### src/rtl/fft_tw_pkg.sv
// rtl/fft_tw_pkg.sv - width helpers, cosine table builder and twiddle type for the MDC FFT twiddle generator
package fft_tw_pkg;

  localparam int DEF_N     = 32;
  localparam int DEF_STAGE = 0;
  localparam int DEF_W     = 9;

  // Counter width: log2(N)-1-STAGE bits, never narrower than one bit
  function automatic int calc_cnt_w(input int n, input int stage);
    int w;
    w = $clog2(n) - 1 - stage;
    return (w < 1) ? 1 : w;
  endfunction

  // Quarter-wave table has N/4+1 entries, addressed 0..N/4
  function automatic int calc_addr_w(input int n);
    return $clog2(n / 4 + 1);
  endfunction

  localparam int CNT_W  = calc_cnt_w(DEF_N, DEF_STAGE);
  localparam int ADDR_W = calc_addr_w(DEF_N);

  typedef logic signed [DEF_W-1:0] tw_t;

  // round(2^(w-2) * cos(2*pi*i/n)) for i in 0..n/4; the angle stays inside [0, pi/2]
  // so a Taylor series converges well and the result is never negative
  function automatic int tw_cos(input int n, input int w, input int i);
    real x;
    real term;
    real sum;
    real scale;
    x     = 6.283185307179586 * real'(i) / real'(n);
    sum   = 1.0;
    term  = 1.0;
    for (int k = 1; k <= 12; k++) begin
      term = -term * x * x / real'((2 * k - 1) * (2 * k));
      sum  = sum + term;
    end
    scale = real'(1 << (w - 2));
    return $rtoi(sum * scale + 0.5);
  endfunction

endpackage

### src/rtl/twiddle_qrom.sv
// rtl/twiddle_qrom.sv - dual-address quarter-wave cosine ROM with registered addresses
module twiddle_qrom
  import fft_tw_pkg::*;
#(
  parameter int N  = 32,
  parameter int W  = 9,
  parameter int AW = calc_addr_w(N)
) (
  input  logic          clk,
  input  logic [AW-1:0] addr_a,
  input  logic [AW-1:0] addr_b,
  output logic [W-1:0]  q_a,
  output logic [W-1:0]  q_b
);

  logic [W-1:0]  rom [0:N/4];
  logic [AW-1:0] addr_a_q;
  logic [AW-1:0] addr_b_q;

  for (genvar gi = 0; gi <= N / 4; gi++) begin : g_rom
    assign rom[gi] = W'(tw_cos(N, W, gi));
  end

  // Address registers form the first pipeline stage of the table read
  always_ff @(posedge clk) begin
    addr_a_q <= addr_a;
    addr_b_q <= addr_b;
  end

  assign q_a = rom[addr_a_q];
  assign q_b = rom[addr_b_q];

endmodule

### src/rtl/twiddle_gen.sv
// rtl/twiddle_gen.sv - sequenced twiddle generator for one radix-2 DIF stage; TWIDDLE_CONJ_EN adds the inverse port
module twiddle_gen
  import fft_tw_pkg::*;
#(
  parameter int N     = 32,
  parameter int STAGE = 0,
  parameter int W     = 9
) (
  input  logic                clk,
  input  logic                rst,
  input  logic                en,
  input  logic                sync,
`ifdef TWIDDLE_CONJ_EN
  input  logic                inverse,
`endif
  output logic                tw_valid,
  output logic signed [W-1:0] w_r,
  output logic signed [W-1:0] w_i
);

  localparam int LOG_N    = $clog2(N);
  localparam int E_W      = LOG_N - 1;
  localparam int CW       = calc_cnt_w(N, STAGE);
  localparam int AW       = calc_addr_w(N);
  localparam int CNT_LAST = (N >> (STAGE + 1)) - 1;
  localparam int QW       = N / 4;

  logic [CW-1:0]  cnt;
  logic [CW-1:0]  cnt_sel;
  logic [E_W-1:0] e;
  logic           quad;
  logic [E_W-2:0] e_lo;
  logic [AW-1:0]  a_dir;
  logic [AW-1:0]  a_mir;
  logic [AW-1:0]  addr_a;
  logic [AW-1:0]  addr_b;
  logic           inv_in;
  logic           p1_valid;
  logic           p1_quad;
  logic           p1_inv;
  logic [W-1:0]   q_a;
  logic [W-1:0]   q_b;

`ifdef TWIDDLE_CONJ_EN
  assign inv_in = inverse;
`else
  assign inv_in = 1'b0;
`endif

  // Sample counter: sync restarts the frame so the next sample is entry 1
  always_ff @(posedge clk) begin
    if (rst) begin
      cnt <= '0;
    end else if (en) begin
      if (sync) begin
        cnt <= CW'(CNT_LAST == 0 ? 0 : 1);
      end else if (cnt == CW'(CNT_LAST)) begin
        cnt <= '0;
      end else begin
        cnt <= cnt + 1'b1;
      end
    end
  end

  // Exponent and quarter-wave folding into two table addresses
  always_comb begin
    cnt_sel = (sync && en) ? '0 : cnt;
    e       = E_W'(cnt_sel) << STAGE;
    quad    = e[E_W-1];
    e_lo    = e[E_W-2:0];
    a_dir   = AW'(e_lo);
    a_mir   = AW'(QW) - AW'(e_lo);
    addr_a  = quad ? a_mir : a_dir;
    addr_b  = quad ? a_dir : a_mir;
  end

  twiddle_qrom #(
    .N  (N),
    .W  (W),
    .AW (AW)
  ) u_qrom (
    .clk    (clk),
    .addr_a (addr_a),
    .addr_b (addr_b),
    .q_a    (q_a),
    .q_b    (q_b)
  );

  // P1 valid: cleared by reset so in-flight samples are dropped
  always_ff @(posedge clk) begin
    if (rst) begin
      p1_valid <= 1'b0;
    end else begin
      p1_valid <= en;
    end
  end

  // P1 side-band: quadrant and conjugate request travel alongside the table address
  always_ff @(posedge clk) begin
    p1_quad <= quad;
    p1_inv  <= inv_in;
  end

  // P2: apply signs to the table read; outputs hold whenever no sample arrives
  always_ff @(posedge clk) begin
    if (rst) begin
      tw_valid <= 1'b0;
      w_r      <= '0;
      w_i      <= '0;
    end else begin
      tw_valid <= p1_valid;
      if (p1_valid) begin
        w_r <= p1_quad ? -$signed(q_a) : $signed(q_a);
        w_i <= p1_inv  ?  $signed(q_b) : -$signed(q_b);
      end
    end
  end

endmodule

### config.mk
export PLATFORM = asap7
export DESIGN_NAME = twiddle_gen
export DESIGN_NICKNAME = d
export VERILOG_FILES = /design/src/rtl/fft_tw_pkg.sv /design/src/rtl/twiddle_qrom.sv /design/src/rtl/twiddle_gen.sv
export SDC_FILE = /design/constraint.sdc
export NUM_CORES = 1
export LEC_CHECK = 0
export BUFFER_PORTS_ARGS = -buffer_cell BUFx2_ASAP7_75t_R
export CAP_MARGIN = 25
export CORE_MARGIN = 1
export CORE_UTILIZATION = 53
export CORNER = BC
export DETAILED_ROUTE_END_ITERATION = 7
export PLACE_DENSITY = 0.78
export SYNTH_ARGS = -nofsm -noshare
export SYNTH_HDL_FRONTEND = slang
export SYNTH_HIERARCHICAL = 1
export SYNTH_MINIMUM_KEEP_SIZE = 0
export SYNTH_SLANG_ARGS = --single-unit
### constraint.sdc
# times in ps, capacitances in fF
create_clock -name clk -period 230 [get_ports clk]
set_input_delay 0 -clock clk [delete_from_list [all_inputs] [get_ports clk]]
set_output_delay 0 -clock clk [all_outputs]
set_load 5 [all_outputs]
### asap7_excerpts/config.mk
# Excerpt of asap7/config.mk
# A value set with ?= is a default, which the design's own settings replace.
export DONT_USE_CELLS          = *x1p*_ASAP7* *xp*_ASAP7*
export DONT_USE_CELLS          += SDF* ICG*
export IO_PLACER_H             ?= M4
export IO_PLACER_V             ?= M5
export PLACE_DENSITY ?= 0.60
export MIN_ROUTING_LAYER       ?= M2
export MIN_CLK_ROUTING_LAYER   ?= M4
export MAX_ROUTING_LAYER       ?= M7
### asap7_excerpts/tech.lef
# Excerpt of asap7/lef/asap7_tech_1x_201209.lef
LAYER M1
  TYPE ROUTING ;
  DIRECTION VERTICAL ;
  PITCH 0.036 ;
  WIDTH 0.018 ;
END M1
LAYER M2
  TYPE ROUTING ;
  DIRECTION HORIZONTAL ;
  WIDTH 0.018 ;
  PITCH 0.045 0.036 ;
END M2
LAYER M3
  TYPE ROUTING ;
  DIRECTION VERTICAL ;
  PITCH 0.036 ;
  WIDTH 0.018 ;
END M3
LAYER M4
  TYPE ROUTING ;
  DIRECTION HORIZONTAL ;
  PITCH 0.048 ;
  WIDTH 0.024 ;
END M4
LAYER M5
  TYPE ROUTING ;
  DIRECTION VERTICAL ;
  PITCH 0.048 ;
  WIDTH 0.024 ;
END M5
LAYER M6
  TYPE ROUTING ;
  DIRECTION HORIZONTAL ;
  PITCH 0.064 ;
  WIDTH 0.032 ;
END M6
LAYER M7
  TYPE ROUTING ;
  DIRECTION VERTICAL ;
  PITCH 0.064 ;
  WIDTH 0.032 ;
  TYPE ROUTING ;
  DIRECTION VERTICAL ;
END M7
# Excerpt of asap7/lef/asap7sc7p5t_28_R_1x_220121a.lef
SITE asap7sc7p5t
  CLASS CORE ;
  SIZE 0.054 BY 0.270 ;
END asap7sc7p5t
### asap7_excerpts/setRC.tcl
# Excerpt of asap7/setRC.tcl
# kohm/um and fF/um, for estimates until the routed wires are extracted.
set_layer_rc -layer M2 -resistance 4.62311E-02 -capacitance 1.84542E-01
set_layer_rc -layer M3 -resistance 3.63251E-02 -capacitance 1.53955E-01
set_layer_rc -layer M4 -resistance 2.03083E-02 -capacitance 1.89434E-01
set_layer_rc -layer M5 -resistance 1.93005E-02 -capacitance 1.71593E-01
set_layer_rc -layer M6 -resistance 1.18619E-02 -capacitance 1.76146E-01
set_layer_rc -layer M7 -resistance 1.25311E-02 -capacitance 1.47030E-01
set_wire_rc -signal -resistance 3.23151E-02 -capacitance 1.73323E-01
set_wire_rc -clock -resistance 5.13971E-02 -capacitance 1.44549E-01
### asap7_excerpts/cells.lib
/* Excerpt of the cell library that the flow read, with its values unchanged. It holds, for a
   selection of cell families, the type with the most instances after synthesis of the first run.
   Some cells of the worst setup path after synthesis of the first run are included. Delay tables
   are given for some arcs of that path, cut to the rows and columns near its slews and loads. Where
   several tables fit an arc's edges, the slowest sets its delay; tables that set no delay on this
   path are left out. The other tables are samples, cut to their first index points. All files have
   the units and conditions of the first. Other cells, attributes and tables are omitted. */
/* asap7/lib/NLDM/asap7sc7p5t_INVBUF_RVT_FF_nldm_220122.lib.gz */
library (asap7sc7p5t_INVBUF_RVT_FF_nldm_211120) {
  delay_model : table_lookup;
  capacitive_load_unit (1,ff);
  leakage_power_unit : "1pW";
  time_unit : "1ps";
  voltage_unit : "1V";
  nom_temperature : 0;
  nom_voltage : 0.77;
  operating_conditions (PVT_0P77V_0C) {
    process : 1;
    temperature : 0;
    voltage : 0.77;
  }
  lu_table_template (delay_template_7x7_x1) {
    variable_1 : input_net_transition;
    variable_2 : total_output_net_capacitance;
  }
  cell (BUFx6f_ASAP7_75t_R) {
    area : 0.1458;
    pin (Y) {
      direction : output;
      function : "A";
      timing () {
        related_pin : "A";
        timing_sense : positive_unate;
        timing_type : combinational;
        cell_rise (delay_template_7x7_x1) {
          index_1 ("10, 20, 40");
          index_2 ("2.88, 5.76, 11.52");
          values ( \
            "12.7552, 14.4453, 17.3573", \
            "15.2904, 17.0001, 19.9247", \
            "18.7636, 20.5212, 23.5191" \
          );
        }
      }
    }
    pin (A) {
      direction : input;
      capacitance : 1.33316;
    }
  }
  cell (INVx1_ASAP7_75t_R) {
    area : 0.04374;
    leakage_power () {
      value : 32.6162;
    }
    pin (Y) {
      direction : output;
      function : "!A";
    }
    pin (A) {
      direction : input;
      capacitance : 0.683716;
    }
  }
}
/* asap7/lib/NLDM/asap7sc7p5t_OA_RVT_FF_nldm_211120.lib.gz */
library (asap7sc7p5t_OA_RVT_FF_nldm_211120) {
  lu_table_template (delay_template_7x7_x1) {
    variable_1 : input_net_transition;
    variable_2 : total_output_net_capacitance;
  }
  power_lut_template (power_template_7x7_x1) {
    variable_1 : input_transition_time;
    variable_2 : total_output_net_capacitance;
  }
  cell (OA211x2_ASAP7_75t_R) {
    area : 0.11664;
    leakage_power () {
      value : 109.87;
    }
    pin (Y) {
      direction : output;
      function : "(A1 * B * C) + (A2 * B * C)";
      timing () {
        related_pin : "B";
        timing_sense : positive_unate;
        timing_type : combinational;
        when : "(A1 * A2 * C)";
        cell_fall (delay_template_7x7_x1) {
          index_1 ("5, 10");
          index_2 ("1.44, 2.88");
          values ( \
            "25.5709, 28.4498", \
            "27.1545, 30.0301" \
          );
        }
      }
      internal_power () {
        related_pin : "C";
        when : "(!A1 * A2 * B)";
        rise_power (power_template_7x7_x1) {
          index_1 ("5, 10");
          index_2 ("1.44, 2.88, 5.76");
          values ( \
            "0.241871, 0.248194, 0.257926", \
            "0.239628, 0.245737, 0.255553" \
          );
        }
      }
    }
    pin (A1) {
      direction : input;
      capacitance : 0.541166;
    }
    pin (A2) {
      direction : input;
      capacitance : 0.570419;
    }
    pin (B) {
      direction : input;
      capacitance : 0.437017;
    }
    pin (C) {
      direction : input;
      capacitance : 0.447261;
    }
  }
}
/* asap7/lib/NLDM/asap7sc7p5t_SIMPLE_RVT_FF_nldm_211120.lib.gz */
library (asap7sc7p5t_SIMPLE_RVT_FF_nldm_250407) {
  lu_table_template (delay_template_7x7) {
    variable_1 : input_net_transition;
    variable_2 : total_output_net_capacitance;
  }
  cell (AND2x2_ASAP7_75t_R) {
    area : 0.08748;
    cell_leakage_power : 91.3895;
    leakage_power () {
      value : 91.3895;
    }
    pin (Y) {
      direction : output;
      function : "(A * B)";
    }
    pin (A) {
      direction : input;
      capacitance : 0.565527;
    }
    pin (B) {
      direction : input;
      capacitance : 0.577011;
    }
  }
  cell (OR3x1_ASAP7_75t_R) {
    area : 0.08748;
    cell_leakage_power : 72.8067;
    leakage_power () {
      value : 72.8067;
    }
    pin (Y) {
      direction : output;
      function : "(A) + (B) + (C)";
    }
    pin (A) {
      direction : input;
      capacitance : 0.653695;
    }
    pin (B) {
      direction : input;
      capacitance : 0.613187;
    }
    pin (C) {
      direction : input;
      capacitance : 0.646268;
    }
  }
  cell (OR4x1_ASAP7_75t_R) {
    area : 0.10206;
    pin (Y) {
      direction : output;
      function : "(A) + (B) + (C) + (D)";
      timing () {
        related_pin : "D";
        timing_sense : positive_unate;
        timing_type : combinational;
        cell_fall (delay_template_7x7) {
          index_1 ("10, 20, 40");
          index_2 ("0.72, 1.44, 2.88");
          values ( \
            "26.2724, 29.148, 33.85", \
            "27.7786, 30.6621, 35.3639", \
            "30.1552, 33.0999, 37.8695" \
          );
        }
      }
    }
    pin (A) {
      direction : input;
      capacitance : 0.65693;
    }
    pin (B) {
      direction : input;
      capacitance : 0.613645;
    }
    pin (C) {
      direction : input;
      capacitance : 0.612334;
    }
    pin (D) {
      direction : input;
      capacitance : 0.630443;
    }
  }
}
/* asap7/lib/NLDM/asap7sc7p5t_SEQ_RVT_FF_nldm_220123.lib */
library (asap7sc7p5t_SEQ_RVT_FF_nldm_220123) {
  lu_table_template (delay_template_7x7) {
    variable_1 : input_net_transition;
    variable_2 : total_output_net_capacitance;
  }
  power_lut_template (passive_power_template_7x1) {
    variable_1 : input_transition_time;
  }
  cell (DFFHQNx1_ASAP7_75t_R) {
    area : 0.2916;
    leakage_power () {
      value : 150.698;
    }
    pin (QN) {
      direction : output;
      function : "IQN";
      timing () {
        related_pin : "CLK";
        timing_sense : non_unate;
        timing_type : rising_edge;
        cell_rise (delay_template_7x7) {
          index_1 ("5, 10");
          index_2 ("0.72, 1.44");
          values ( \
            "33.7549, 37.0862", \
            "35.3278, 38.6193" \
          );
        }
      }
    }
    pin (CLK) {
      direction : input;
      capacitance : 0.52201;
      internal_power () {
        when : "(!D * !QN)";
        fall_power (passive_power_template_7x1) {
          index_1 ("5, 10");
          values ( \
            "0.729938, 0.724046" \
          );
        }
      }
    }
    pin (D) {
      direction : input;
      capacitance : 0.62135;
    }
    ff (IQN,IQNN) {
      clocked_on : "CLK";
      next_state : "!D";
    }
  }
}
==> After elaboration in Yosys (flattened, before gate mapping) <==
Memory sizes are Yosys's and may differ from the RTL's.
Index checks and enable logic that the tools add are counted.
{ "word_totals": {"mem_bits_ro": 288, "register_bits": 33, "word_cells": 32, "inputBits": 4, "mem_count": 2, "out_inout_bits": 19} }
{ "op_classes": {"mux": 10, "add_sub_neg": 4, "n_eq_ne": 1, "n_bitwise": 2, "reduce_logical": 1, "order_cmp": 2} }
{ "memory_table": {"columns": ["name", "depth", "word_bits", "rd", "rd_ports_with_merged_regs", "write_ports", "line", "rtl"], "rows": [
  ["(name not given)", 16, 9, 1, 0, 0, "twiddle_qrom.sv:30", "assign q_a = rom[addr_a_q];"],
  ["(name not given)", 16, 9, 1, 0, 0, "twiddle_qrom.sv:31", "assign q_b = rom[addr_b_q];"]
]} }
{ "op_table": {"columns": ["operator", "count"], "rows": [
  ["2-to-1 mux 9 bit", 5],
  ["negation 9 bit", 2],
  ["2-to-1 mux 4 bit", 3],
  ["greater-or-equal comparator 5 bit (second input constant)", 2],
  ["inverter 4 -> 5 bit", 2],
  ["2-to-1 mux 3 bit", 2],
  ["adder 4 x 1 -> 4 bit (second input constant)", 1],
  ["== test 4 bit (second input constant)", 1],
  ["subtractor 4 x 3 -> 4 bit (first input constant)", 1],
  ["logical AND 1 bit", 1]
]} }

==> Logic depth before layout (Yosys ltp) <==
Gate-level depths: netlist of the first run.
{ "logic_depth": {"depth_word": 6, "depth_mapped": 8, "depth_no_buf": 7} }

==> By module <==
The synthesis of the first run kept the hierarchy.
{ "modules_own_cells": {"columns": ["module", "area_per_inst_um2", "cells_per_inst", "seq_area_each_um2", "n_inst"], "rows": [
  ["twiddle_gen", 20.820, 177, 7.290, 1],
  ["twiddle_qrom", 6.430, 53, 2.333, 1]
]} }

==> Worst setup path before layout of the first run <==
No wires, ideal clock.
{ "synth_timing": {"path_kind": "reg-to-reg", "start": "register u_qrom.addr_b_q[2]", "end": "register w_i[8]", "stages_incl_launch_ff": 9, "setup_ps": 10.1, "arrival_time_ps": 230.0, "required_ps": 219.9, "period_less_slack_ps": 240.1, "setup_slack_ps": -10.1, "path_buffers": 1, "path_cell_list": "DFFHQNx1 > BUFx6f > INVx1 > OR3x1 > OA211x2 > OR5x1 > OR3x2 > OR4x1 > OA211x2"} }
{ "synth_between": {"elab_chain_cells": 5} }
{ "synth_rtl": {"columns": ["element", "line", "rtl"], "rows": [
  ["from (decl)", "twiddle_qrom.sv:18", "logic [AW-1:0] addr_b_q;"],
  ["from (signal assigned)", "twiddle_qrom.sv:27", "addr_b_q <= addr_b;"],
  ["inverter 4 -> 5 bit (implied by the code)", "twiddle_qrom.sv:31", null],
  ["memory read (16 x 9 bit)", null, null],
  ["2-to-1 mux 9 bit (implied by the code) (2 in a row)", "twiddle_qrom.sv:31", null],
  ["via q_b[4]", "twiddle_gen.sv:42", "logic [W-1:0] q_b;"],
  ["negation 9 bit", "twiddle_gen.sv:114", "w_i <= p1_inv ? $signed(q_b) : -$signed(q_b);"],
  ["to (signal assigned)", "twiddle_gen.sv:114", null],
  ["to (decl)", "twiddle_gen.sv:18", "output logic signed [W-1:0] w_i"]
]} }
The timed path passes the listed nets, and every way through them passes these cells. The select of a mux whose other input is x is not followed.
A chain may end at the register's enable or synchronous reset.

==> Final worst setup path of the first run <==
{ "layout_timing": {"start": "register u_qrom.addr_b_q[0]", "end": "register w_i[8]"} }
The elaborated chain is that of the path after synthesis.

==> Use of the excerpt's cells after synthesis of the first run <==
{ "synth_cell_usage": {"columns": ["lib_cell", "count", "area_um2"], "rows": [
  ["INVx1", 35, 1.531],
  ["DFFHQNx1", 33, 9.623],
  ["OA211x2", 16, 1.866],
  ["OR3x1", 15, 1.312],
  ["AND2x2", 14, 1.225],
  ["OR4x1", 5, 0.510],
  ["BUFx6f", 2, 0.292],
  ["types not in the excerpt (20)", 110, 10.891],
  ["all cells", 230, 27.250]
]} }

==> Worst setup path after synthesis of the first run, arc by arc <==
No wires, ideal clock.
{ "synth_path_start": {"path_kind": "reg-to-reg", "launch_clock_arrival_ps": 0.0} }
{ "synth_path_arcs": {"columns": ["lib_cell", "pins", "edges", "input_transition_ps", "fanout", "load_fF", "arc_delay_ps"], "rows": [
  ["DFFHQNx1", "CLK -> QN", "rise -> rise", 0.0, 1, 1.33, 35.1],
  ["BUFx6f", "A -> Y", "rise -> rise", 16.7, 8, 5.25, 15.8],
  ["INVx1", "A -> Y", "rise -> fall", 8.9, 3, 1.84, 8.5],
  ["OR3x1", "A -> Y", "fall -> fall", 11.2, 1, 0.43, 18.5],
  ["OA211x2", "B -> Y", "fall -> fall", 7.1, 2, 1.61, 26.6],
  ["OR5x1", "E -> Y", "fall -> fall", 11.8, 4, 3.20, 41.9],
  ["OR3x2", "C -> Y", "fall -> fall", 24.1, 5, 4.02, 32.4],
  ["OR4x1", "D -> Y", "fall -> fall", 16.8, 1, 0.43, 26.1],
  ["OA211x2", "B -> Y", "fall -> fall", 8.4, 1, 0.62, 25.0]
]} }
{ "synth_capture": {"arrival_time_ps": 230.0, "required_ps": 219.9, "setup_slack_ps": -10.1} }

==> results of run 1 <==
==> layout make-up <==
cell class              instances  area [sq um]  area share
repair buffers                 41          3.15      0.0993
inverters                      36          1.60      0.0506
tie cells                       2        0.0875     0.00276
flip-flops and latches         33          9.62       0.303
well taps                      52          1.52      0.0478
multi-input cells             142          14.5       0.456
clock buffers                   8          1.27      0.0400
==> power by group <==
| part | leakage (nW) | internal [mW] | total [mW] | switching (mW) |
|---|---|---|---|---|
| combinational | 15.2 | 0.0752 | 0.149 | 0.0736 |
| clock | 1.13 | 0.145 | 0.225 | 0.0795 |
| sequential | 5.34 | 0.232 | 0.243 | 0.0106 |
==> sequential cells by signal (all words and copies together), names as in the netlist <==
name and count:
w_i 9, w_r 9, cnt 4, u_qrom/addr_a_q 4, u_qrom/addr_b_q 4, p1_quad 1, p1_valid 1, tw_valid 1
==> critical path, cell delays in order, from the launching register on <==
cell and delay [ps]:
DFFHQNx1 55, AND3x1 23, INVx1 6, OA211x2 25
OR5x1 32, OR3x2 30, OR4x1 27, OA211x2 25
==> cells in the mapped netlist (all sizes together) <==
cell type  instances
AND2              14
AND3              14
AND4               7
AO21              11
AO32               3
AOI21              4
BUF               18
DFFHQN            33
INV               36
NAND2             13
NOR2               6
OA21              10
OA211             16
OAI21              4
OR2                6
OR3               16
OR4                5
OR5                2
TIELO              1
XNOR2              6
XOR2               5
==> per-layer routing <==
metal  GRT usage  routed length [um]  vias up  part of all wire
M2         0.137                 169      989              0.41
M7             0                   0        -                 0
M3         0.130                 202       79              0.49
M5        0.0245                  11        0             0.027
M1             -                   -      824                 -
M4        0.0192                  28       12             0.068
M6             0                   0        0                 0
==> cells by family (layout without fill, tap and decap cells) <==
family                 Yosys count  in the layout  synth area share
flip-flops                      33             33             0.353
AO/OA/AOI/OAI                   48             48             0.188
XOR/XNOR                        11             11            0.0647
buffers and inverters           54             85             0.114
other                            1              2           0.00161
AND/OR/NAND/NOR                 83             83             0.278
==> worst max path at each step <==
stage	depth (start not counted)	slack, ps	end
after CTS	7	8	w_i[8]
after global routing	7	0.8	w_i[8]
after floorplan	8	-8	w_i[8]
after global placement	7	6	w_i[8]
final	7	7	w_i[8]
after detailed placement	7	4	w_i[8]
==> per-stage QoR <==
step                      power, mW  setup WS [ps]  hold slack [ps]  setup TNS [ps]  cell area [sq um]
after floorplan               0.376          -7.67             2.96           -7.67               27.3
after global placement        0.397           5.97             17.7               0               29.9
after detailed placement      0.397           3.74             17.9               0               29.9
after CTS                     0.619           8.04            0.159               0               31.7
after global routing          0.632          0.794             1.30               0               31.7
final                         0.617           7.37             1.85               0               31.7
==> summary.md, run 1 <==
| Metric | Value |
|---|---|
| Antenna Nets Post-Route | 0 |
| Crit Path Class | flip-flop to flip-flop |
| Layout Utilization | 0.634 |
| Vias/cell | 6.06 |
| HPWL after detailed placement | just under 300 um |
| Largest net degree at the start of global routing | 27 |
| WP data arrival | 261 ps |
| Top post-synthesis cells by area | DFFHQNx1 (35%), OA211x2 (6.8%), INVx1 (5.6%) |
| Synth Instances | between 200 and 250 |
| Die H | between 9 and 10 um |
| Grt ovf | 0 |
| CTS tree | built |
| Num CTS Buffers | 5 |
| # rows | 26 |
| Post-synth top area share | 0.353 |
| GRT Total Usage | 0.0641 |
| Worst reg2reg endpoint | w_i[8] |
| Die X | around 9.2 um |
| Largest area contributor in the netlist | DFFHQNx1 |
| CTS max path bufs | 2 |
| Yosys warns | 33 |
| Reg2reg path depth | 7 |
| Fmax | approximately 4.5 GHz |
| Hold/Removal Path Class | input pin to flip-flop |
| Drt drc | 0 |
| First-pass GRT wire length | between 700 and 800 um |
| Fillers | 280 |
| Final cell count without fillers | 314 |
| Sequential-to-total area share from yosys stat | 0.353 |
| Hold Path End | w_i[5] |
| Worst reg2reg path startpoint | u_qrom/addr_b_q[0] |
| # IOs | 23 |
| DRT iter0 DRCs | 34 |
| Sink Count | 33 |
| H-tree Lvls | 2 |
| Req. time, crit path | 269 ps |
| Final min period | roughly 220 ps |
| R2R setup slack | around 7.4 ps |
| CTS clk-pin slew, worst paths | approximately 25 ps |
| Post-CTS setup buffer count | 0 |
| Slew Viols, Final | 0 |
| Pwr dens | 19,400 nW/um^2 |
| Detailed Route WL | roughly 400 um |
| Syn_area_per_cell | between 0.1 and 0.15 sq um |
| Slew margin rel. | 0.687 |
| Cts hold-fix bufs | 8 |
| Crit path max fanout | 7 |
| Skew final | 3.10 ps |
| Synth cell types | 27 |
| CP endpoint kind | flip-flop |
| Synthesis-to-finish area growth | 16.4% |
| Vias in the first global route | 1,762 |
| GPL Wtd Cong | 0.529 |
| Final setup fails | 0 |
| Worst Setup SP | u_qrom/addr_b_q[0] |
| Most frequent cells in the layout | INVx1 (35), BUFx2 (35), DFFHQNx1 (33), OA211x2 (16), OR3x1 (15) |
| Leak | 21.7 nW |
| Proportion of layout cells with a drive suffix above 1 | 0.416 |
| Worst-Margin Slew | roughly 100 ps |
| Period Utilization, post-route | 0.968 |
| Endpoints failing hold | 0 |
| DP Cell Count | between 200 and 300 |
| Initial Utilization | 0.545 |
| Clock root buffer | BUFx2 |
| Core footprint | 50.0 sq um |
| Max cap viols | 0 |
| Via count | roughly 1,900 |
| # resized after CTS | 0 |
| DRT Pass-1 Iters | 2 |
| Status | completed |
| Worst hold path depth | 4 |
| RSZ-0062 raised after global routing | no |
| Peak VDD IR | roughly 5.5 mV |
| Fin nets | approximately 270 |
| Post-Syn Area | approximately 27 sq um |
| Hold path startpoint | rst |
| Flops & latches, synth | 33 |
| Avg WL per Cell | around 1.3 um |
| Crit path launch type | flip-flop |
| Ant. Diodes | 0 |
| Clock Latency Late Sink | 38 ps |
| Input/output buffers | 22 |
| Die area | 84.1 sq um |
No activity file was read; power rests on OpenSTA's default activity.
==> run 2, diff against run 1 <==
--- a/config.mk
+++ b/config.mk
@@ -7,6 +7,7 @@
 export LEC_CHECK = 0
 export BUFFER_PORTS_ARGS = -buffer_cell BUFx2_ASAP7_75t_R
 export CAP_MARGIN = 25
+export CORE_ASPECT_RATIO = 0.7
 export CORE_MARGIN = 1
 export CORE_UTILIZATION = 53
 export CORNER = BC
==> run 2 against run 1 <==
Sequential cell count unchanged. Count of clock-buffer cells in the layout decreased by 1. Total power decreased by 18%. Cell count decreased by 3.5%.
==> summary.md, run 2 (synthesized netlist as in run 1, its figures left out) <==
| Metric | Value |
|---|---|
| Grt ovf | 0 (unchanged) |
| Worst Setup SP | u_qrom/addr_b_q[0] |
| Sink Count | 33 (unchanged) |
| Largest registers | w_i: 9 flops, w_r: 9 flops |
| Largest net degree at the start of global routing | 22 (-19%) |
| Worst reg2reg path startpoint | u_qrom/addr_b_q[0] |
| Clk pwr share | 0.224 (-0.141) |
| Worst reg2reg endpoint | w_i[8] |
| Detailed Route WL | 425 um (+3.4%) |
| Clock root buffer | BUFx2 |
| Vias in the first global route | 1,765 (+0.17%) |
| TNS Setup | 0 ps (unchanged) |
| CTS max path bufs | 2 (unchanged) |
| Crit path launch type | flip-flop |
| Die area | 84.5 sq um (+0.55%) |
| Core footprint | 48.4 sq um (-3.3%) |
| Clock Latency Late Sink | 37 ps (about the same) |
| Hold path startpoint | en |
| Ant. Diodes | 0 (unchanged) |
| Psw | 0.153 mW (-6.3%) |
| Leak | 20.8 nW (-4.1%) |
| Num CTS Buffers | 5 (unchanged) |
| Sw frac | 0.302 (+0.0369) |
| M3 WL | 197 um (-2.5%) |
| Avg WL per Cell | 1.40 um (+7.2%) |
| Crit Path Class | flip-flop to flip-flop |
| DR WL M4 | 38 um (+36%) |
| Antenna Nets Post-Route | 0 (unchanged) |
| Crit path max fanout | 7 (unchanged) |
| Reg2reg path depth | 7 (unchanged) |
| Endpoints failing hold | 0 (unchanged) |
| Comb pwr share | 0.296 (+0.055) |
| HPWL after detailed placement | 310 um (+5.7%) |
| Req. time, crit path | 267 ps (-2 ps) |
| Drt drc | 0 (unchanged) |
| Final setup fails | 0 (unchanged) |
| Post-CTS setup buffer count | 0 (unchanged) |
| # rows | 21 (-19%) |
| Sequential share of power | 0.480 (+0.086) |
| CTS clk-pin slew, worst paths | 20 ps (-6 ps) |
| Via count | 1,890 (-0.74%) |
| CTS tree | built |
| GRT Total Usage | 0.0653 (+0.00123) |
| Placed inst area | 29.6 sq um (-0.98%) |
| RSZ-0062 raised after global routing | no |
| Pwr dens | 16,500 nW/um^2 (-15%) |
| Hold/Removal Path Class | input pin to flip-flop |
| Worst-Margin Slew | 99.0 ps (-1.03 ps) |
| Hold Path End | cnt[0] |
| Slew Viols, Final | 0 (unchanged) |
| Fmax | 4.51 GHz (+0.47%) |
| Most common cell after layout, fill and taps aside | BUFx2 |
| Synthesis-to-finish area growth | 12.7% |
| Die H | 8.00 um (-13%) |
| Vias/cell | 6.24 (+2.9%) |
| Worst hold path depth | 3 (-1) |
| WP data arrival | 258 ps (-3 ps) |
| Max cap viols | 0 (unchanged) |
| # IOs | 23 (unchanged) |
| Skew final | 2.87 ps (-0.230 ps) |
| Initial Utilization | 0.563 (+0.0187) |
| DRT Pass-1 Iters | 3 (+1) |
| Proportion of layout cells with a drive suffix above 1 | 0.414 (-0.00224) |
| GPL Wtd Cong | 0.512 (-3.3%) |
| Most frequent cells in the layout | BUFx2 (36), INVx1 (35), DFFHQNx1 (33), OA211x2 (16), OR3x1 (15) |
| First-pass GRT wire length | 742 um (+3.2%) |
| Fillers | 293 (+4.6%) |
| Peak VDD IR | 5.66 mV (+3.5%) |
| Status | completed |
| Power Internal | 0.354 mW (-22%) |
| Slew margin rel. | 0.691 (+0.00321) |
| Period Utilization, post-route | 0.963 (-0.00450) |
| H-tree Lvls | 2 (unchanged) |
| CP endpoint kind | flip-flop |
| # resized after CTS | 0 (unchanged) |
| Input/output buffers | 22 (unchanged) |
| Area of the multi-input gates | 14.5 sq um (unchanged) |
| Cts hold-fix bufs | 8 (unchanged) |
| R2R setup slack | 8 ps (about the same) |
| Fin area | 30.7 sq um (-3.2%) |
| M2 WL | 176 um (+4.1%) |
| FF/Latch Area | 9.62 sq um (unchanged) |
| Die X | 10.6 um (+15%) |
| DRT iter0 DRCs | 45 (+32%) |
| Fin nets | 265 (unchanged) |
| Final min period | 222 ps (-1.03 ps) |
[run 2: cell types whose count changed in the layout (fill, tap and decap cells not counted), sizes merged]
cell,previous run,this run
BUF,49,48
[run 2: area by class of cell]
class / instances / area share
Clock buffer: 7 / 0.0180
Tie cell: 2 / 0.00285
Multi-Input combinational cell: 142 / 0.471
Timing Repair Buffer: 41 / 0.103
Inverter: 36 / 0.0522
Tap cell: 42 / 0.0399
Sequential cell: 33 / 0.313
[run 2: worst max-delay path by stage]
stage	endpoint	slack, ps	depth (start not counted)
floorplan	w_i[8]	-8	8
global placement	w_i[8]	6	7
detailed placement	w_i[8]	4	7
CTS	w_i[8]	8	7
global route	w_i[8]	4	7
finish	w_i[8]	8	7
[run 2: per-stage QoR]
stage | total power [mW] | setup slack, ps | hold slack [ps] | cells | util
2_1_floorplan | 0.376 | -7.67 | 2.96 | 231 | -
3_3_place_gp | 0.398 | 5.88 | 19.2 | 288 | 0.612
3_5_place_dp | 0.399 | 3.93 | 20.0 | 288 | 0.612
4_1_cts | 0.510 | 8.14 | 2.29 | 303 | 0.635
5_1_grt | 0.523 | 4.31 | 1.94 | 303 | 0.635
6_report | 0.508 | 8.40 | 2.82 | 303 | 0.635
[run 2: routing by layer]
metal,up-vias,global-route usage,share of wire
M2,959,0.149,0.41
M1,823,-,-
M5,0,0.0217,0.028
M3,93,0.127,0.46
M7,-,0,0
M4,15,0.0220,0.089
M6,0,0,0
[run 2: power by group through the flow]
stage | Combinational [mW] | Clock (mW) | Sequential, mW
3_3_place_gp | 0.146 | 0 | 0.252
4_1_cts | 0.151 | 0.116 | 0.244
6_report | 0.150 | 0.114 | 0.244
5_1_grt | 0.157 | 0.122 | 0.245
2_1_floorplan | 0.129 | 0 | 0.247
3_5_place_dp | 0.147 | 0 | 0.252
[run 2: critical path, stage by stage (launching register included)]
cell and delay (ps):
DFFHQNx1 54, AND3x1 22, INVx1 5, OA211x2 25, OR5x1 32, OR3x2 30
OR4x1 26, OA211x2 25
==> run 3, diff against run 2 <==
--- a/config.mk
+++ b/config.mk
@@ -5,6 +5,7 @@
 export SDC_FILE = /design/constraint.sdc
 export NUM_CORES = 1
 export LEC_CHECK = 0
+export ABC_AREA = 1
 export BUFFER_PORTS_ARGS = -buffer_cell BUFx2_ASAP7_75t_R
 export CAP_MARGIN = 25
 export CORE_ASPECT_RATIO = 0.7
@@ -12,7 +13,7 @@
 export CORE_UTILIZATION = 53
 export CORNER = BC
 export DETAILED_ROUTE_END_ITERATION = 7
-export PLACE_DENSITY = 0.78
+export PLACE_DENSITY = 0.77
 export SYNTH_ARGS = -nofsm -noshare
 export SYNTH_HDL_FRONTEND = slang
 export SYNTH_HIERARCHICAL = 1
==> run 3 against run 2 <==
Total power decreased by 0.43%. Count of clock-buffer cells in the layout is the same. Wire length fell by 5.9%. Clock skew is 0.25 ps lower. Fmax increased by 13%. Die area up 4.3%. Sequential share of layout area fell by 1.1 points. Critical path type unchanged. Critical endpoint is now w_i[7]. Largest cell class unchanged.
==> summary.md, run 3 <==
| Metric | Value |
|---|---|
| Status | completed |
| Worst hold path depth | 5 (+2) |
| Via count | 1,842 (-2.5%) |
| Crit Path Class | flip-flop to flip-flop |
| Antenna Nets Post-Route | 0 (unchanged) |
| GPL Wtd Cong | 0.523 (+2.2%) |
| Skew final | 2.62 ps (-0.247 ps) |
| Vias/cell | 5.83 (-6.5%) |
| Input/output buffers | 22 (unchanged) |
| Core footprint | 52.0 sq um (+7.4%) |
| Fmax | 5.12 GHz (+13%) |
| Syn_area_per_cell | 0.117 sq um (-1.3%) |
| Crit path launch type | flip-flop |
| Psw | 0.166 mW (+7.9%) |
| Vias in the first global route | 1,685 (-4.5%) |
| DP Cell Count | 303 (+5.2%) |
| Detailed Route WL | 400 um (-5.9%) |
| Hold path startpoint | rst |
| WP data arrival | 222 ps (-36 ps) |
| Final setup fails | 0 (unchanged) |
| Num CTS Buffers | 5 (unchanged) |
| Sequential-to-total area share from yosys stat | 0.335 (-0.0186) |
| RSZ-0062 raised after global routing | no |
| Avg WL per Cell | 1.27 um (-9.8%) |
| Most frequent cells in the layout | INVx1 (45), BUFx2 (34), DFFHQNx1 (33), OA21x2 (31), NOR2x1 (25) |
| Synth Flop Type | DFFHQNx1 |
| Final cell count without fillers | 316 (+4.3%) |
| Fin nets | 276 (+4.2%) |
| Comb pwr share | 0.299 (+0.003) |
| Slew margin rel. | 0.807 (+0.116) |
| Worst reg2reg path startpoint | u_qrom/addr_b_q[1] |
| Hold Path End | cnt[3] |
| CTS max path bufs | 2 (unchanged) |
| Sequential share of power | 0.475 (-0.005) |
| Largest area contributor in the netlist | DFFHQNx1 |
| # IOs | 23 (unchanged) |
| GRT Total Usage | 0.0617 (-0.00354) |
| R2R setup slack | 35 ps (+26 ps) |
| Slew Viols, Final | 0 (unchanged) |
| Reg2reg path depth | 9 (+2) |
| Power Internal | 0.340 mW (-4.0%) |
| Yosys warns | 33 (unchanged) |
| HPWL after detailed placement | 310 um (unchanged) |
| Max cap viols | 0 (unchanged) |
| Synth cell types | 31 (+15%) |
| Clock root buffer | BUFx2 |
| Most numerous cell in the Yosys netlist | INVx1 |
| Most common cell after layout, fill and taps aside | INVx1 |
| Leak | 19.6 nW (-5.8%) |
| Die H | 8.16 um (+2.1%) |
| Largest net degree at the start of global routing | 21 (-4.5%) |
| CP endpoint kind | flip-flop |
| Period Utilization, post-route | 0.850 (-0.114) |
| Post-Syn Area | 28.8 sq um (+5.6%) |
| Sink Count | 33 (unchanged) |
| DRT iter0 DRCs | 13 (-71%) |
| Synth Instances | 246 (+7.0%) |
| Final min period | 195 ps (-26.1 ps) |
| Grt ovf | 0 (unchanged) |
| Peak VDD IR | 5.51 mV (-2.7%) |
| Flops & latches, synth | 33 (unchanged) |
| H-tree Lvls | 2 (unchanged) |
| Crit path max fanout | 5 (-2) |
| Largest registers | w_i: 9 flops, w_r: 9 flops |
| Pwr dens | 15,900 nW/um^2 (-3.8%) |
| CTS clk-pin slew, worst paths | 21 ps (about the same) |
| Worst-Margin Slew | 61.8 ps (-37.2 ps) |
| Top post-synthesis cells by area | DFFHQNx1 (33%), OA21x2 (11%), NOR2x1 (7.6%) |
| Endpoints failing hold | 0 (unchanged) |
| Place WS | 32.1 ps (+28.2 ps) |
| Drt drc | 0 (unchanged) |
| Post-CTS setup buffer count | 0 (unchanged) |
| Worst reg2reg endpoint | w_i[7] |
| Final Worst Setup Slack | 34.5 ps (+26.1 ps) |
| Die area | 88.2 sq um (+4.3%) |
| Top cells by count, synth | INVx1 (45), DFFHQNx1 (33), OA21x2 (31) |
| Fillers | 302 (+3.1%) |
| First-pass GRT wire length | 704 um (-5.1%) |
| Clk pwr share | 0.226 (+0.002) |
| Proportion of layout cells with a drive suffix above 1 | 0.379 (-0.0351) |
| Clock Latency Late Sink | 36 ps (about the same) |
| TNS Setup | 0 ps (unchanged) |
| Die X | 10.8 um (+2.2%) |
| Ant. Diodes | 0 (unchanged) |
| Initial Utilization | 0.554 (-0.00971) |
| Ys async rst share | 0 (unchanged) |
| Hold/Removal Path Class | input pin to flip-flop |
| DRT Pass-1 Iters | 2 (-1) |
| # rows | 22 (+4.8%) |
| CTS tree | built |
| Post-synth top area share | 0.335 (-0.0186) |
| Synthesis-to-finish area growth | 10.5% |
| Sw frac | 0.328 (+0.0253) |
| Req. time, crit path | 256 ps (-10 ps) |
[run 3: changes by cell type after synthesis, moves of 10 or more]
cell / change
AOI21x1: +14
NOR2x1: +19
AND3x1: -11
INVx1: +10
OR3x1: -15
OA21x2: +21
OA211x2: -16
[run 3: metrics by stage]
| stage | instance area [sq um] | power (mW) | hold WS, ps | utilization |
|---|---|---|---|---|
| floorplan | 28.8 | 0.384 | 11.8 | - |
| detailed placement | 30.8 | 0.398 | 19.0 | 0.593 |
| global placement | 30.8 | 0.397 | 18.5 | 0.593 |
| global route | 31.8 | 0.521 | 1.14 | 0.612 |
| CTS | 31.8 | 0.508 | 1.11 | 0.612 |
| finish | 31.8 | 0.505 | 2.21 | 0.612 |
[run 3: layout make-up]
class	instances	area, sq um	share of cell area
inverters	54	2.54	0.0798
multi-input cells	146	15.5	0.487
well taps	44	1.28	0.0403
flip-flops and latches	33	9.62	0.303
clock buffers	7	0.554	0.0174
tie cells	2	0.0875	0.00275
repair buffers	30	2.22	0.0697
[run 3: logic make-up (layout without fill, tap and decap cells)]
family,after synthesis,after routing,synth area share
simple gates,65,65,0.215
flops,33,33,0.335
buf+inv,66,91,0.125
other cells,1,2,0.00152
compound gates,71,71,0.267
xor+xnor,10,10,0.0568
[run 3: worst max path at each step]
stage / startpoint / slack (ps) / end / cells after the start
global placement: u_qrom/addr_a_q[1] / 35 / w_r[5] / 8
floorplan: u_qrom/addr_a_q[2] / 40 / w_r[8] / 9
global route: u_qrom/addr_b_q[0] / 26 / w_i[7] / 9
detailed placement: u_qrom/addr_a_q[1] / 32 / w_r[5] / 8
finish: u_qrom/addr_b_q[1] / 35 / w_i[7] / 9
CTS: u_qrom/addr_b_q[0] / 33 / w_i[7] / 9
[run 3: repair_timing]
item / in CTS / in global routing
endpoints found under the hold margin: 12 / 0
hold buffers: 6 / 0
resized for setup: 0 / 0
[run 3: routing by layer]
layer  global-route usage  wire, um
M2                  0.150       186
M3                  0.110       168
M4                 0.0259        35
M5                 0.0169         9
M6                      0         0
M7                      0         0
[run 3: critical path, cell delays in order (launching register included)]
cell and delay [ps]:
DFFHQNx1 50, AND2x2 23, NAND2x1 11, AND2x2 26, NOR2x2 16, NAND2x2 17, NOR3x1 16, INVx2 10
NAND2x1 8, AOI21x1 9
[run 3: power groups by stage]
stage                     Combinational [mW]  Sequential (mW)  Clock, mW
after detailed placement               0.149            0.248          0
after CTS                              0.152            0.240      0.117
after global routing                   0.158            0.241      0.123
final                                  0.151            0.240      0.114
after global placement                 0.149            0.248          0
after floorplan                        0.138            0.246          0
